--- src/rtl/ssds_scan_controller_if.sv ---
// Bundle between the SSD bus interface (master) and the scan controller (slave):
// per-digit segment data in, multiplexed pin drive and frame pulse out.
interface ssds_scan_if;
  logic       ctrl_en;
  logic [6:0] ctrl_digit_0;
  logic [6:0] ctrl_digit_1;
  logic [6:0] ctrl_digit_2;
  logic [6:0] ctrl_digit_3;
  logic [3:0] ctrl_dots;
  logic [6:0] seg_out;
  logic       dot_out;
  logic [3:0] digit_sel;
  logic       frame_tick;

  modport master (
    output ctrl_en, ctrl_digit_0, ctrl_digit_1, ctrl_digit_2, ctrl_digit_3, ctrl_dots,
    input  seg_out, dot_out, digit_sel, frame_tick
  );

  modport slave (
    input  ctrl_en, ctrl_digit_0, ctrl_digit_1, ctrl_digit_2, ctrl_digit_3, ctrl_dots,
    output seg_out, dot_out, digit_sel, frame_tick
  );
endinterface

--- src/rtl/ssds_scan_controller.sv ---
// Four-digit seven-segment scan controller: drives one digit per slot, inserts a
// blanking gap between digits and pulses frame_tick at the end of every frame.
module ssds_scan_controller #(
  parameter int DRIVE_CYCLES = 50000,
  parameter int BLANK_CYCLES = 500,
  parameter int ACTIVE_LOW   = 1
) (
  input logic         clk,
  input logic         rst,
  ssds_scan_if.slave  bus
);

  localparam int MAX_DB      = (DRIVE_CYCLES > BLANK_CYCLES) ? DRIVE_CYCLES : BLANK_CYCLES;
  localparam int CNT_RANGE   = (MAX_DB > 2) ? MAX_DB : 2;
  localparam int CNT_W       = $clog2(CNT_RANGE);
  localparam int BLANK_LAST_I = (BLANK_CYCLES > 0) ? (BLANK_CYCLES - 1) : 0;
  localparam logic [CNT_W-1:0] DRIVE_LAST = CNT_W'(DRIVE_CYCLES - 1);
  localparam logic [CNT_W-1:0] BLANK_LAST = CNT_W'(BLANK_LAST_I);
  localparam logic INV = (ACTIVE_LOW != 0);

  typedef enum logic [1:0] {
    ST_OFF   = 2'd0,
    ST_DRIVE = 2'd1,
    ST_BLANK = 2'd2
  } state_e;

  state_e           state_q, state_d;
  logic [1:0]       idx_q, idx_d;
  logic [CNT_W-1:0] cnt_q, cnt_d;
  logic [6:0]       seg_q, seg_d;
  logic             dot_q, dot_d;
  logic [3:0]       sel_q, sel_d;
  logic             tick_q, tick_d;
  logic             load_s;
  logic [6:0]       pat_s;

  // Next-state logic: ctrl_en low forces OFF from any state.
  always_comb begin
    state_d = state_q;
    idx_d   = idx_q;
    cnt_d   = cnt_q;
    load_s  = 1'b0;
    if (!bus.ctrl_en) begin
      state_d = ST_OFF;
      idx_d   = 2'd0;
      cnt_d   = '0;
    end else begin
      case (state_q)
        ST_OFF: begin
          state_d = ST_DRIVE;
          idx_d   = 2'd0;
          cnt_d   = '0;
          load_s  = 1'b1;
        end
        ST_DRIVE: begin
          if (cnt_q == DRIVE_LAST) begin
            cnt_d = '0;
            if (BLANK_CYCLES == 0) begin
              state_d = ST_DRIVE;
              idx_d   = idx_q + 2'd1;
              load_s  = 1'b1;
            end else begin
              state_d = ST_BLANK;
            end
          end else begin
            cnt_d = cnt_q + CNT_W'(1);
          end
        end
        ST_BLANK: begin
          if (cnt_q == BLANK_LAST) begin
            state_d = ST_DRIVE;
            idx_d   = idx_q + 2'd1;
            cnt_d   = '0;
            load_s  = 1'b1;
          end else begin
            cnt_d = cnt_q + CNT_W'(1);
          end
        end
        default: begin
          state_d = ST_OFF;
          idx_d   = 2'd0;
          cnt_d   = '0;
        end
      endcase
    end
  end

  // Pattern of the digit about to be driven.
  always_comb begin
    case (idx_d)
      2'd0:    pat_s = bus.ctrl_digit_0;
      2'd1:    pat_s = bus.ctrl_digit_1;
      2'd2:    pat_s = bus.ctrl_digit_2;
      2'd3:    pat_s = bus.ctrl_digit_3;
      default: pat_s = 7'h00;
    endcase
  end

  // Pin values for the next cycle; data is latched only on DRIVE entry so a slot never tears.
  always_comb begin
    seg_d = {7{INV}};
    dot_d = INV;
    sel_d = {4{INV}};
    if (state_d == ST_DRIVE) begin
      sel_d = (4'b0001 << idx_d) ^ {4{INV}};
      if (load_s) begin
        seg_d = pat_s ^ {7{INV}};
        dot_d = bus.ctrl_dots[idx_d] ^ INV;
      end else begin
        seg_d = seg_q;
        dot_d = dot_q;
      end
    end else begin
      sel_d = {4{INV}};
    end
    if (BLANK_CYCLES == 0) begin
      tick_d = (state_d == ST_DRIVE) && (idx_d == 2'd3) && (cnt_d == DRIVE_LAST);
    end else begin
      tick_d = (state_d == ST_BLANK) && (idx_d == 2'd3) && (cnt_d == BLANK_LAST);
    end
  end

  // State and output registers with synchronous reset.
  always_ff @(posedge clk) begin
    if (rst) begin
      state_q <= ST_OFF;
      idx_q   <= 2'd0;
      cnt_q   <= '0;
      seg_q   <= {7{INV}};
      dot_q   <= INV;
      sel_q   <= {4{INV}};
      tick_q  <= 1'b0;
    end else begin
      state_q <= state_d;
      idx_q   <= idx_d;
      cnt_q   <= cnt_d;
      seg_q   <= seg_d;
      dot_q   <= dot_d;
      sel_q   <= sel_d;
      tick_q  <= tick_d;
    end
  end

  assign bus.seg_out    = seg_q;
  assign bus.dot_out    = dot_q;
  assign bus.digit_sel  = sel_q;
  assign bus.frame_tick = tick_q;

endmodule
--- src/flat_wrapper.sv ---
// flat-port wrapper written by rule: the top's interface ports become plain ports
module ssds_scan_controller_flat 
#(
  parameter int DRIVE_CYCLES = 50000,
  parameter int BLANK_CYCLES = 500,
  parameter int ACTIVE_LOW   = 1
)
  (clk, rst, bus_ctrl_en, bus_ctrl_digit_0, bus_ctrl_digit_1, bus_ctrl_digit_2, bus_ctrl_digit_3, bus_ctrl_dots, bus_seg_out, bus_dot_out, bus_digit_sel, bus_frame_tick);
  ssds_scan_if bus_i ();
  input logic clk;
  input logic rst;
  input wire logic [$bits(bus_i.ctrl_en)-1:0] bus_ctrl_en;
  input wire logic [$bits(bus_i.ctrl_digit_0)-1:0] bus_ctrl_digit_0;
  input wire logic [$bits(bus_i.ctrl_digit_1)-1:0] bus_ctrl_digit_1;
  input wire logic [$bits(bus_i.ctrl_digit_2)-1:0] bus_ctrl_digit_2;
  input wire logic [$bits(bus_i.ctrl_digit_3)-1:0] bus_ctrl_digit_3;
  input wire logic [$bits(bus_i.ctrl_dots)-1:0] bus_ctrl_dots;
  output wire logic [$bits(bus_i.seg_out)-1:0] bus_seg_out;
  output wire logic [$bits(bus_i.dot_out)-1:0] bus_dot_out;
  output wire logic [$bits(bus_i.digit_sel)-1:0] bus_digit_sel;
  output wire logic [$bits(bus_i.frame_tick)-1:0] bus_frame_tick;
  assign bus_i.ctrl_en = bus_ctrl_en;
  assign bus_i.ctrl_digit_0 = bus_ctrl_digit_0;
  assign bus_i.ctrl_digit_1 = bus_ctrl_digit_1;
  assign bus_i.ctrl_digit_2 = bus_ctrl_digit_2;
  assign bus_i.ctrl_digit_3 = bus_ctrl_digit_3;
  assign bus_i.ctrl_dots = bus_ctrl_dots;
  assign bus_seg_out = bus_i.seg_out;
  assign bus_dot_out = bus_i.dot_out;
  assign bus_digit_sel = bus_i.digit_sel;
  assign bus_frame_tick = bus_i.frame_tick;
  ssds_scan_controller #(.DRIVE_CYCLES(DRIVE_CYCLES), .BLANK_CYCLES(BLANK_CYCLES), .ACTIVE_LOW(ACTIVE_LOW)) u_core (.clk(clk), .rst(rst), .bus(bus_i));
endmodule
--- config.mk ---
export PLATFORM = asap7
export DESIGN_NAME = ssds_scan_controller_flat
export DESIGN_NICKNAME = d
export VERILOG_FILES = /design/src/rtl/ssds_scan_controller_if.sv /design/src/rtl/ssds_scan_controller.sv /design/src/flat_wrapper.sv
export SDC_FILE = /design/constraint.sdc
export NUM_CORES = 1
export LEC_CHECK = 0
export ABC_CLOCK_PERIOD_IN_PS = 310
export BUFFER_PORTS_ARGS = -buffer_cell BUFx2_ASAP7_75t_R
export CAP_MARGIN = 25
export CORE_UTILIZATION = 56
export CORNER = BC
export CTS_CLUSTER_DIAMETER = 50
export DETAILED_ROUTE_END_ITERATION = 10
export PLACE_DENSITY = 0.9
export SYNTH_ARGS = -nofsm -noshare
export SYNTH_HDL_FRONTEND = slang
export SYNTH_SLANG_ARGS = --single-unit
--- constraint.sdc ---
# times in ps, capacitances in fF
create_clock -name clk -period 310 [get_ports clk]
set_input_delay 15.5 -clock clk [delete_from_list [all_inputs] [get_ports clk]]
set_output_delay 15.5 -clock clk [all_outputs]
set_load 3 [all_outputs]
==> impl_metrics.csv, run 1 <==
group,metric,value,unit
status,status,"complete, no violations",
worst_setup_path,cp-endpoint,"u_core.bus.frame_tick",
die,ios,48,
clock_tree,clkLatencyLatePin,39,ps
drt,vias,2327,
die,initial_core_util,57.2,%
worst_setup_path,crit_required,341,ps
global_route,grt_pass1_wl,957,µm
yosys,syn-num-nets,288,
worst_setup_path,cp-end-kind,"register",
yosys,synth_ff_type,"DFFHQNx1",
drt,wl_per_cell,1.64,µm
drt,drt-initial-drc-count,29,
clock_tree,htreeDepth,2,
place,place.gp.congestion,0.527,
worst_setup_path,cp.arrival,283,ps
timing,post-route-min-period,252,ps
yosys,avgSynthCellArea,0.131,µm²
drt,viasPerCell,6.63,
timing,finClkSkew,3.83,ps
worst_setup_path,critPathMaxFanout,6,
yosys,synth_seq_area_share,29.0,%
die,num_rows,28,
cells_and_area,layout_commonest_cell,"BUFx2",
die,die_width,9.70,µm
timing,grt_setup_unrepaired,"false",
global_route,grtUsageTotal,7.65,%
drt,wl_m2,213,µm
worst_setup_path,r2r_end,"u_core.bus.frame_tick",
global_route,grt_pass1_vias,2230,
worst_setup_path,critPathKind,"register to register",
drt,drt_wl_total,577,µm
drt,drt_pass1_iterations,4,
clock_tree,postCtsSetupBuffers,0,
power,power_density,7930,nW/µm²
flow_run,drv_cap,0,
timing,setup_tns,0,ps
yosys,yosys_register_bits,33,
place,portBuffers,47,
cells_and_area,finalNetCount,329,
clock_tree,cts_tree,"built",
worst_setup_path,startpoint,"u_core.cnt_q[4]",
cells_and_area,n_antenna_cell,0,
yosys,synth_area,33.2,µm²
cells_and_area,final_cell_mix,"BUFx2 (57), INVx1 (44), DFFHQNx1 (33), NAND2x1 (20), AND3x1 (13)",
clock_tree,root_buffer,"BUFx2",
die,dieArea,94.0,µm²
clock_tree,clock_path_buffers,2,
drt,drcViolationCount,0,
timing,slew_violations,0,
cells_and_area,nFillCells,300,
power,p_leak,22.3,nW
timing,setup_violations,0,
worst_setup_path,r2r_cells,6,
power,vdd_drop_max,1880,µV
drt,antenna_left,0,
timing,min_period_over_period,81.4,%
timing,hold_viol_final,0,
global_route,grt-ovfl-total,0,
worst_hold_path,worst_hold_path.num_cells,3,
worst_setup_path,startpoint_type,"register",
die,fp.coreArea,58.0,µm²
clock_tree,clk_pin_slew_worst_paths,23,ps
yosys,async_flop_share,0,%
place,dp_hpwl,459,µm
timing,fmax,3.96,GHz
drt,wl_m4,42,µm
cells_and_area,areaGrowthSynthToFinish,14.5,%
power,power.total,0.301,mW
clock_tree,cts.sinks,33,
worst_hold_path,min_path_type,"input port to register",
drt,route.m3.wl,286,µm
worst_setup_path,rrSetupSlack,58,ps
yosys,yosysUniqueCellTypes,33,
yosys,syn_inst,253,
worst_setup_path,rr_startpoint,"u_core.cnt_q[4]",
timing,relSlewSlack,71.5,%
yosys,yosys_warnings,1,
global_route,grt_start_max_net_pins,17,
die,die_h,9.70,µm
timing,worst_pin_slew,91.1,ps
cells_and_area,drive_gt1_share,37.3,%
clock_tree,cts_made_buffers,5,
-- worst max-delay path, cell delays in order (launching register included) --
cell and delay [ps]:
DFFHQNx1 52, OR4x2 42, OR5x1 47, OR5x1 44, OAI22x1 15, AO31x2 18, AND5x2 25
-- layer usage --
metal,vias to the layer above,GRT usage (%)
M1,972,-
M2,1209,15.3
M3,103,15.5
M4,41,2.83
M5,2,3.61
M6,0,0
M7,-,0
-- state kept, by name (all words and copies together), names as in the netlist --
register,flops
u_core.cnt_q,16
u_core.bus.frame_tick,1
u_core.state_q,2
u_core.idx_q,2
u_core.bus.seg_out,7
u_core.bus.digit_sel,4
u_core.bus.dot_out,1
-- layout make-up --
type	instances	area (µm²)	area share, %
clock inverters	2	0.146	0.384
flip-flops and latches	33	9.62	25.3
inverters	44	1.92	5.07
clock buffers	6	0.598	1.57
repair buffers	53	3.88	10.2
multi-input cells	157	20.2	53.1
well taps	56	1.63	4.30
-- synth_stat cells, types with 2 or more instances --
cell,n,share of area (%)
NAND2x1,20,5.3
AND3x1,13,3.4
OAI21x1,3,1.1
AND4x1,5,1.5
OR2x4,2,0.70
OR2x2,3,0.79
AO221x1,9,4.0
BUFx2,18,4.0
XNOR2x2,4,1.9
AND2x2,11,2.9
OR4x2,2,0.70
NOR2x1,7,1.8
NOR3x1,5,2.4
OR3x1,6,1.6
AO31x2,9,6.3
OR4x1,9,2.8
XOR2x2,3,1.5
AO211x2,8,5.6
OA21x2,2,0.62
AOI221x1,8,4.9
AOI211x1,2,1.1
AOI21x1,3,1.1
DFFHQNx1,33,29
AND5x2,2,1.8
AO21x1,10,2.6
INVx1,44,5.8
OR5x1,5,1.8
OR3x4,2,0.79
-- kinds of logic (layout without fill, tap and decap cells) --
kind of cell	after synthesis	in the layout	synth area share, %
flip-flops	33	33	29.0
XOR/XNOR	7	7	3.38
AND/OR/NAND/NOR	93	93	28.6
AO/OA/AOI/OAI	57	57	28.8
buffers and inverters	63	105	10.2
-- where the power goes --
| part | switching [mW] | leakage [nW] | internal [mW] |
|---|---|---|---|
| Clock | 0.0579 | 0.544 | 0.0470 |
| Combinational | 0.0172 | 16.8 | 0.0156 |
| Sequential | 0.00173 | 5.00 | 0.162 |
-- what timing repair did --
action / CTS / global route
hold buffers: 5 / 0
hold endpoints to repair: 5 / 0
gates resized for setup: 0 / 0
-- how the worst min path moves through the flow --
stage | start | to | slack [ps]
2_1_floorplan | bus_ctrl_en | u_core.state_q[1] | 29
3_3_place_gp | rst | u_core.cnt_q[12] | 31
3_5_place_dp | rst | u_core.idx_q[0] | 32
4_1_cts | bus_ctrl_digit_0[4] | u_core.bus.seg_out[4] | 0.6
5_1_grt | bus_ctrl_dots[0] | u_core.bus.dot_out | 0.5
6_report | bus_ctrl_digit_0[0] | u_core.bus.seg_out[0] | 1
-- stage by stage --
step                instances  util (%)  hold WS [ps]  setup slack, ps  area, µm²
floorplan                 253         -          28.9             56.1       33.2
global placement          338      63.6          31.4             60.3       36.9
detailed placement        338      63.6          32.0             58.2       36.9
CTS                       351      65.5         0.623             58.3       38.0
global route              351      65.5         0.457             52.4       38.0
finish                    351      65.5          1.29             57.6       38.0
No activity file was read; power rests on OpenSTA's default activity.
==> inputs of run 2 (changes only) <==
ABC_CLOCK_PERIOD_IN_PS = 240   (was 310)
clock period = 240 ps   (was 310 ps; I/O delays follow)
==> run 2 against run 1 <==
  * Non-clock buffer count increased by 33
  * Clock-buffer cell count rose by 2
  * Register-to-register slack worse by 52 ps
  * Global-route usage rose by 0.58 points
  * Via count up 7.6%
  * Design area increased by 8.1%
  * Core utilization up 5.3 points
  * Die area is the same
  * Clock skew increased by 0.18 ps
  * Critical endpoint unchanged
  * Largest cell class unchanged
==> impl_metrics.csv, run 2 (synthesis gave the netlist of run 1 again) <==
group,metric,value,unit
power,p_switching,0.0993,mW
timing,setup_violations,0,
flow_run,drv_cap,0,
clock_tree,clock_path_buffers,2,
cells_and_area,drive_gt1_share,45.1,%
timing,relSlewSlack,78.8,%
timing,slew_violations,0,
worst_setup_path,cp-end-kind,"register",
drt,wl_per_cell,1.65,µm
worst_setup_path,r2r_cells,6,
clock_tree,clkLatencyLatePin,39,ps
die,initial_core_util,57.2,%
worst_hold_path,min_path_type,"input port to register",
power,switching_share,23.5,%
worst_setup_path,crit_slowest_cell,"DFFHQNx1",
place,dp_hpwl,486,µm
cells_and_area,layout_commonest_cell,"BUFx2",
clock_tree,cts.sinks,33,
worst_setup_path,cp.arrival,266,ps
power,power.total,0.423,mW
cells_and_area,areaGrowthSynthToFinish,23.7,%
die,die_h,9.70,µm
place,dp_slack,-6.40,ps
worst_setup_path,r2r_end,"u_core.bus.frame_tick",
power,p_int,0.323,mW
timing,setup_tns,0,ps
cells_and_area,fin_area,41.0,µm²
place,portBuffers,47,
die,num_rows,28,
cells_and_area,final_cell_mix,"BUFx2 (70), INVx1 (44), DFFHQNx1 (31), NAND2x1 (20), BUFx3 (20)",
drt,route.m3.wl,339,µm
timing,finClkSkew,4.01,ps
worst_hold_path,worstHoldStart,"bus_ctrl_digit_2[1]",
global_route,grt_start_max_net_pins,17,
power,p_comb_share,11.8,%
drt,vias,2503,
place,dpl-instance-area,38.6,µm²
clock_tree,htreeDepth,2,
global_route,grtUsageTotal,8.23,%
drt,wl_m4,44,µm
cells_and_area,finalNetCount,362,
drt,wl_m2,218,µm
clock_tree,clk_pin_slew_worst_paths,22,ps
drt,viasPerCell,6.52,
worst_setup_path,rr_startpoint,"u_core.cnt_q[1]",
power,vdd_drop_max,3110,µV
die,dieArea,94.0,µm²
worst_setup_path,crit_required,271,ps
timing,min_period_over_period,97.8,%
die,ios,48,
timing,setup_slack,5.31,ps
drt,drt_pass1_iterations,3,
power,p_clk_share,38.4,%
drt,antenna_left,0,
worst_setup_path,cp_cell_sequence,"OR4x1 > OR5x1 > OR2x4 > XNOR2x2 > AO31x2 > AND5x2",
timing,post-route-min-period,235,ps
power,p_leak,26.4,nW
drt,drcViolationCount,0,
clock_tree,root_buffer,"BUFx2",
cells_and_area,top_register,"u_core.cnt_q",
worst_setup_path,crit_buf_inv,0,
drt,drt_wl_total,635,µm
clock_tree,cts_made_buffers,5,
drt,drt-initial-drc-count,27,
timing,fmax,4.26,GHz
worst_setup_path,rrSetupSlack,5,ps
global_route,grt_pass1_wl,1020,µm
power,pwr-share-seq,49.8,%
die,fp.coreArea,58.0,µm²
worst_setup_path,critPathTopFamily,"simple AND/OR/NAND/NOR gates",
global_route,grt_pass1_vias,2358,
worst_setup_path,startpoint_type,"register",
timing,worst_pin_slew,67.8,ps
timing,grt_setup_unrepaired,"false",
worst_setup_path,critPathKind,"register to register",
worst_hold_path,hold_end,"u_core.bus.seg_out[1]",
timing,hold_viol_final,0,
clock_tree,cts_tree,"built",
cells_and_area,n_antenna_cell,0,
global_route,grt-ovfl-total,0,
power,power_density,10300,nW/µm²
cells_and_area,nFillCells,273,
die,die_width,9.70,µm
place,place.gp.congestion,0.542,
status,status,"complete, no violations",
worst_setup_path,max_stage_delay,54,ps
worst_hold_path,worst_hold_path.num_cells,3,
cells_and_area,largest_register_ffs,16,
cells_and_area,final_util,70.8,%
worst_setup_path,critPathMaxFanout,6,
-- run 2: cell count changes in the layout (fill, tap and decap cells not counted), sizes merged --
cell | before | now
INV | 46 | 44
BUF | 59 | 94
-- run 2: worst reg2reg max path, stage by stage (launching register included) --
cell and delay [ps]:
DFFHQNx1 54, OR4x1 35, OR5x1 43, OR2x4 30
XNOR2x2 24, AO31x2 17, AND5x2 25
-- run 2: final cells by class --
cell class                      count  area, µm²  share of cell area, %
Inverter                           44       1.92                   4.69
Clock buffer                        8      0.904                   2.20
Tap cell                           56       1.63                   3.98
Timing Repair Buffer               86       6.71                   16.3
Multi-Input combinational cell    157       20.2                   49.3
Sequential cell                    33       9.65                   23.5
-- run 2: power by group through the flow --
stage	clock (mW)	combinational [mW]	sequential, mW
floorplan	0	0.0246	0.218
global placement	0	0.0424	0.219
detailed placement	0	0.0429	0.219
CTS	0.162	0.0491	0.211
global route	0.167	0.0517	0.211
finish	0.162	0.0497	0.211
-- run 2: timing repair --
action,4_1_cts,5_1_grt
resized for setup,1,3
setup buffers,1,2
pin swaps,0,1
setup endpoints to repair,6,9
hold endpoints to repair,11,0
hold buffers,17,0
-- run 2: worst max path at each step --
stage | start | end | slack (ps) | depth (start not counted)
3_5_place_dp | u_core.cnt_q[4] | u_core.bus.frame_tick | -6 | 6
6_report | u_core.cnt_q[1] | u_core.bus.frame_tick | 5 | 6
2_1_floorplan | u_core.cnt_q[0] | u_core.bus.frame_tick | -2 | 7
5_1_grt | u_core.cnt_q[1] | u_core.bus.frame_tick | 0.2 | 6
4_1_cts | u_core.cnt_q[5] | u_core.bus.frame_tick | 0.2 | 6
3_3_place_gp | u_core.cnt_q[4] | u_core.bus.frame_tick | -2 | 6
-- run 2: routing by layer --
| layer | global-route usage (%) | up-vias | part of all wire (%) |
|---|---|---|---|
| M1 | - | 1038 | - |
| M2 | 15.5 | 1290 | 34 |
| M3 | 18.5 | 140 | 53 |
| M4 | 2.57 | 35 | 6.9 |
| M5 | 3.12 | 0 | 5.2 |
| M6 | 0 | 0 | 0 |
| M7 | 0 | - | 0 |
-- run 2: metrics by stage --
stage / hold WS, ps / instances
final: 0.898 / 384
after global routing: 0.0501 / 384
after CTS: 0.0417 / 382
after detailed placement: 28.3 / 356
after global placement: 28.3 / 356
after floorplan: 25.4 / 253
==> inputs of run 3 (changes only) <==
MAX_ROUTING_LAYER = M5   (was unset)
==> run 3 against run 2 <==
  * Clock-buffer cell count decreased by 1
  * First-iteration DRC count did not move
  * Combinational power increased by 1%
  * Critical path type unchanged
  * Register-to-register slack worse by 3 ps
==> impl_metrics.csv, run 3 (synthesis gave the netlist of run 1 again) <==
group,metric,value,unit
status,status,"complete, no violations",
cells_and_area,n_antenna_cell,0,
cells_and_area,final_util,71.1,%
worst_setup_path,r2r_end,"u_core.bus.frame_tick",
global_route,grt_pass1_wl,1050,µm
cells_and_area,final_cells,385,
flow_run,drv_cap,0,
place,portBuffers,47,
cells_and_area,drive_gt1_share,45.3,%
clock_tree,clkLatencyLatePin,39,ps
drt,vias,2516,
worst_setup_path,crit_required,271,ps
place,dp_hpwl,477,µm
drt,drt_pass1_iterations,4,
worst_setup_path,startpoint_type,"register",
power,p_leak,26.6,nW
timing,finClkSkew,4.13,ps
global_route,grt-ovfl-total,0,
timing,setup_violations,0,
die,dieArea,94.0,µm²
cells_and_area,largest_register_ffs,16,
drt,drcViolationCount,0,
die,initial_core_util,57.2,%
worst_hold_path,hold_end,"u_core.idx_q[1]",
worst_setup_path,r2r_cells,6,
power,vdd_drop_max,3380,µV
die,fp.coreArea,58.0,µm²
clock_tree,clk_pin_slew_worst_paths,26,ps
cells_and_area,layout_commonest_cell,"BUFx2",
cells_and_area,finalNetCount,363,
die,num_rows,28,
place,place.gp.congestion,0.585,
die,die_width,9.70,µm
clock_tree,clock_path_buffers,2,
timing,min_period_over_period,98.9,%
worst_hold_path,min_path_type,"input port to register",
die,die_h,9.70,µm
timing,post-route-min-period,237,ps
global_route,grt_pass1_vias,2349,
drt,drt-initial-drc-count,27,
worst_setup_path,rrSetupSlack,3,ps
timing,worst_pin_slew,66.5,ps
drt,viasPerCell,6.54,
worst_setup_path,rr_startpoint,"u_core.cnt_q[5]",
cells_and_area,areaGrowthSynthToFinish,24.2,%
timing,relSlewSlack,79.2,%
worst_hold_path,worst_hold_path.num_cells,4,
worst_hold_path,worstHoldStart,"rst",
global_route,grt_start_max_net_pins,17,
clock_tree,cts_made_buffers,5,
drt,drt_wl_total,641,µm
global_route,grtUsageTotal,10.9,%
cells_and_area,final_cell_mix,"BUFx2 (70), INVx1 (44), DFFHQNx1 (31), NAND2x1 (20), BUFx3 (20)",
drt,wl_per_cell,1.66,µm
worst_setup_path,cp.arrival,268,ps
place,dpl-instance-area,38.6,µm²
cells_and_area,nFillCells,248,
drt,antenna_left,0,
worst_setup_path,cp-end-kind,"register",
timing,timing.hold.ws,7.93,ps
worst_setup_path,critPathKind,"register to register",
clock_tree,root_buffer,"BUFx2",
power,power_density,10500,nW/µm²
die,ios,48,
place,dp_cells,356,
cells_and_area,fin_area,41.2,µm²
clock_tree,htreeDepth,2,
cells_and_area,top_register,"u_core.cnt_q",
timing,fmax,4.21,GHz
clock_tree,cts.sinks,33,
worst_setup_path,critPathMaxFanout,5,
timing,slew_violations,0,
timing,hold_viol_final,0,
clock_tree,cts_tree,"built",
-- run 3: cell types whose count changed in the layout (fill, tap and decap cells not counted) --
cell / change
INVx3: +1
BUFx4f: +1
BUFx24: +1
BUFx12: -2
-- run 3: area by class of cell --
type                    count  area, µm²  share of cell area [%]
well taps                  56       1.63                    3.96
flip-flops and latches     33       9.65                    23.4
inverters                  44       1.92                    4.67
multi-input cells         157       20.2                    49.1
repair buffers             87       6.78                    16.5
clock inverters             1     0.0729                   0.177
clock buffers               7      0.919                    2.23
-- run 3: worst max-delay path by stage --
stage	slack (ps)	start	cells past startpoint	to
6_report	3	u_core.cnt_q[5]	6	u_core.bus.frame_tick
5_1_grt	-1	u_core.cnt_q[5]	6	u_core.bus.frame_tick
4_1_cts	0.5	u_core.cnt_q[5]	6	u_core.bus.frame_tick
3_5_place_dp	-5	u_core.cnt_q[4]	6	u_core.bus.frame_tick
3_3_place_gp	-2	u_core.cnt_q[4]	6	u_core.bus.frame_tick
2_1_floorplan	-2	u_core.cnt_q[0]	7	u_core.bus.frame_tick
-- run 3: per-stage QoR --
stage	setup WS, ps	TNS, ps	total power, mW
CTS	0.543	0	0.434
global placement	-1.86	-1.86	0.261
detailed placement	-5.39	-27.5	0.262
global route	-0.965	-0.965	0.443
finish	2.59	0	0.434
floorplan	-2.33	-2.33	0.243
-- run 3: layer usage --
metal | routed length, µm | GRT usage (%)
M2 | 221 | 16.1
M3 | 338 | 18.7
M4 | 48 | 2.49
M5 | 33 | 2.95
M6 | 0 | -
M7 | 0 | -
-- run 3: critical path: stages (launching register included) --
cell	delay (ps)
DFFHQNx1	48
OR4x2	41
OR5x1	44
OR2x4	29
XNOR2x2	24
AO31x2	17
AND5x2	25
-- run 3: timing repair --
action / CTS / global route
hold buffers: 18 / 0
setup buffers: 1 / 2
gates resized for setup: 1 / 3
setup endpoints to repair: 9 / 9
endpoints found under the hold margin: 11 / 0
-- run 3: report_power, final --
part	switching (mW)	internal [mW]
Sequential	0.00173	0.209
Combinational	0.0251	0.0253
Clock	0.0777	0.0955
Total	0.105	0.330
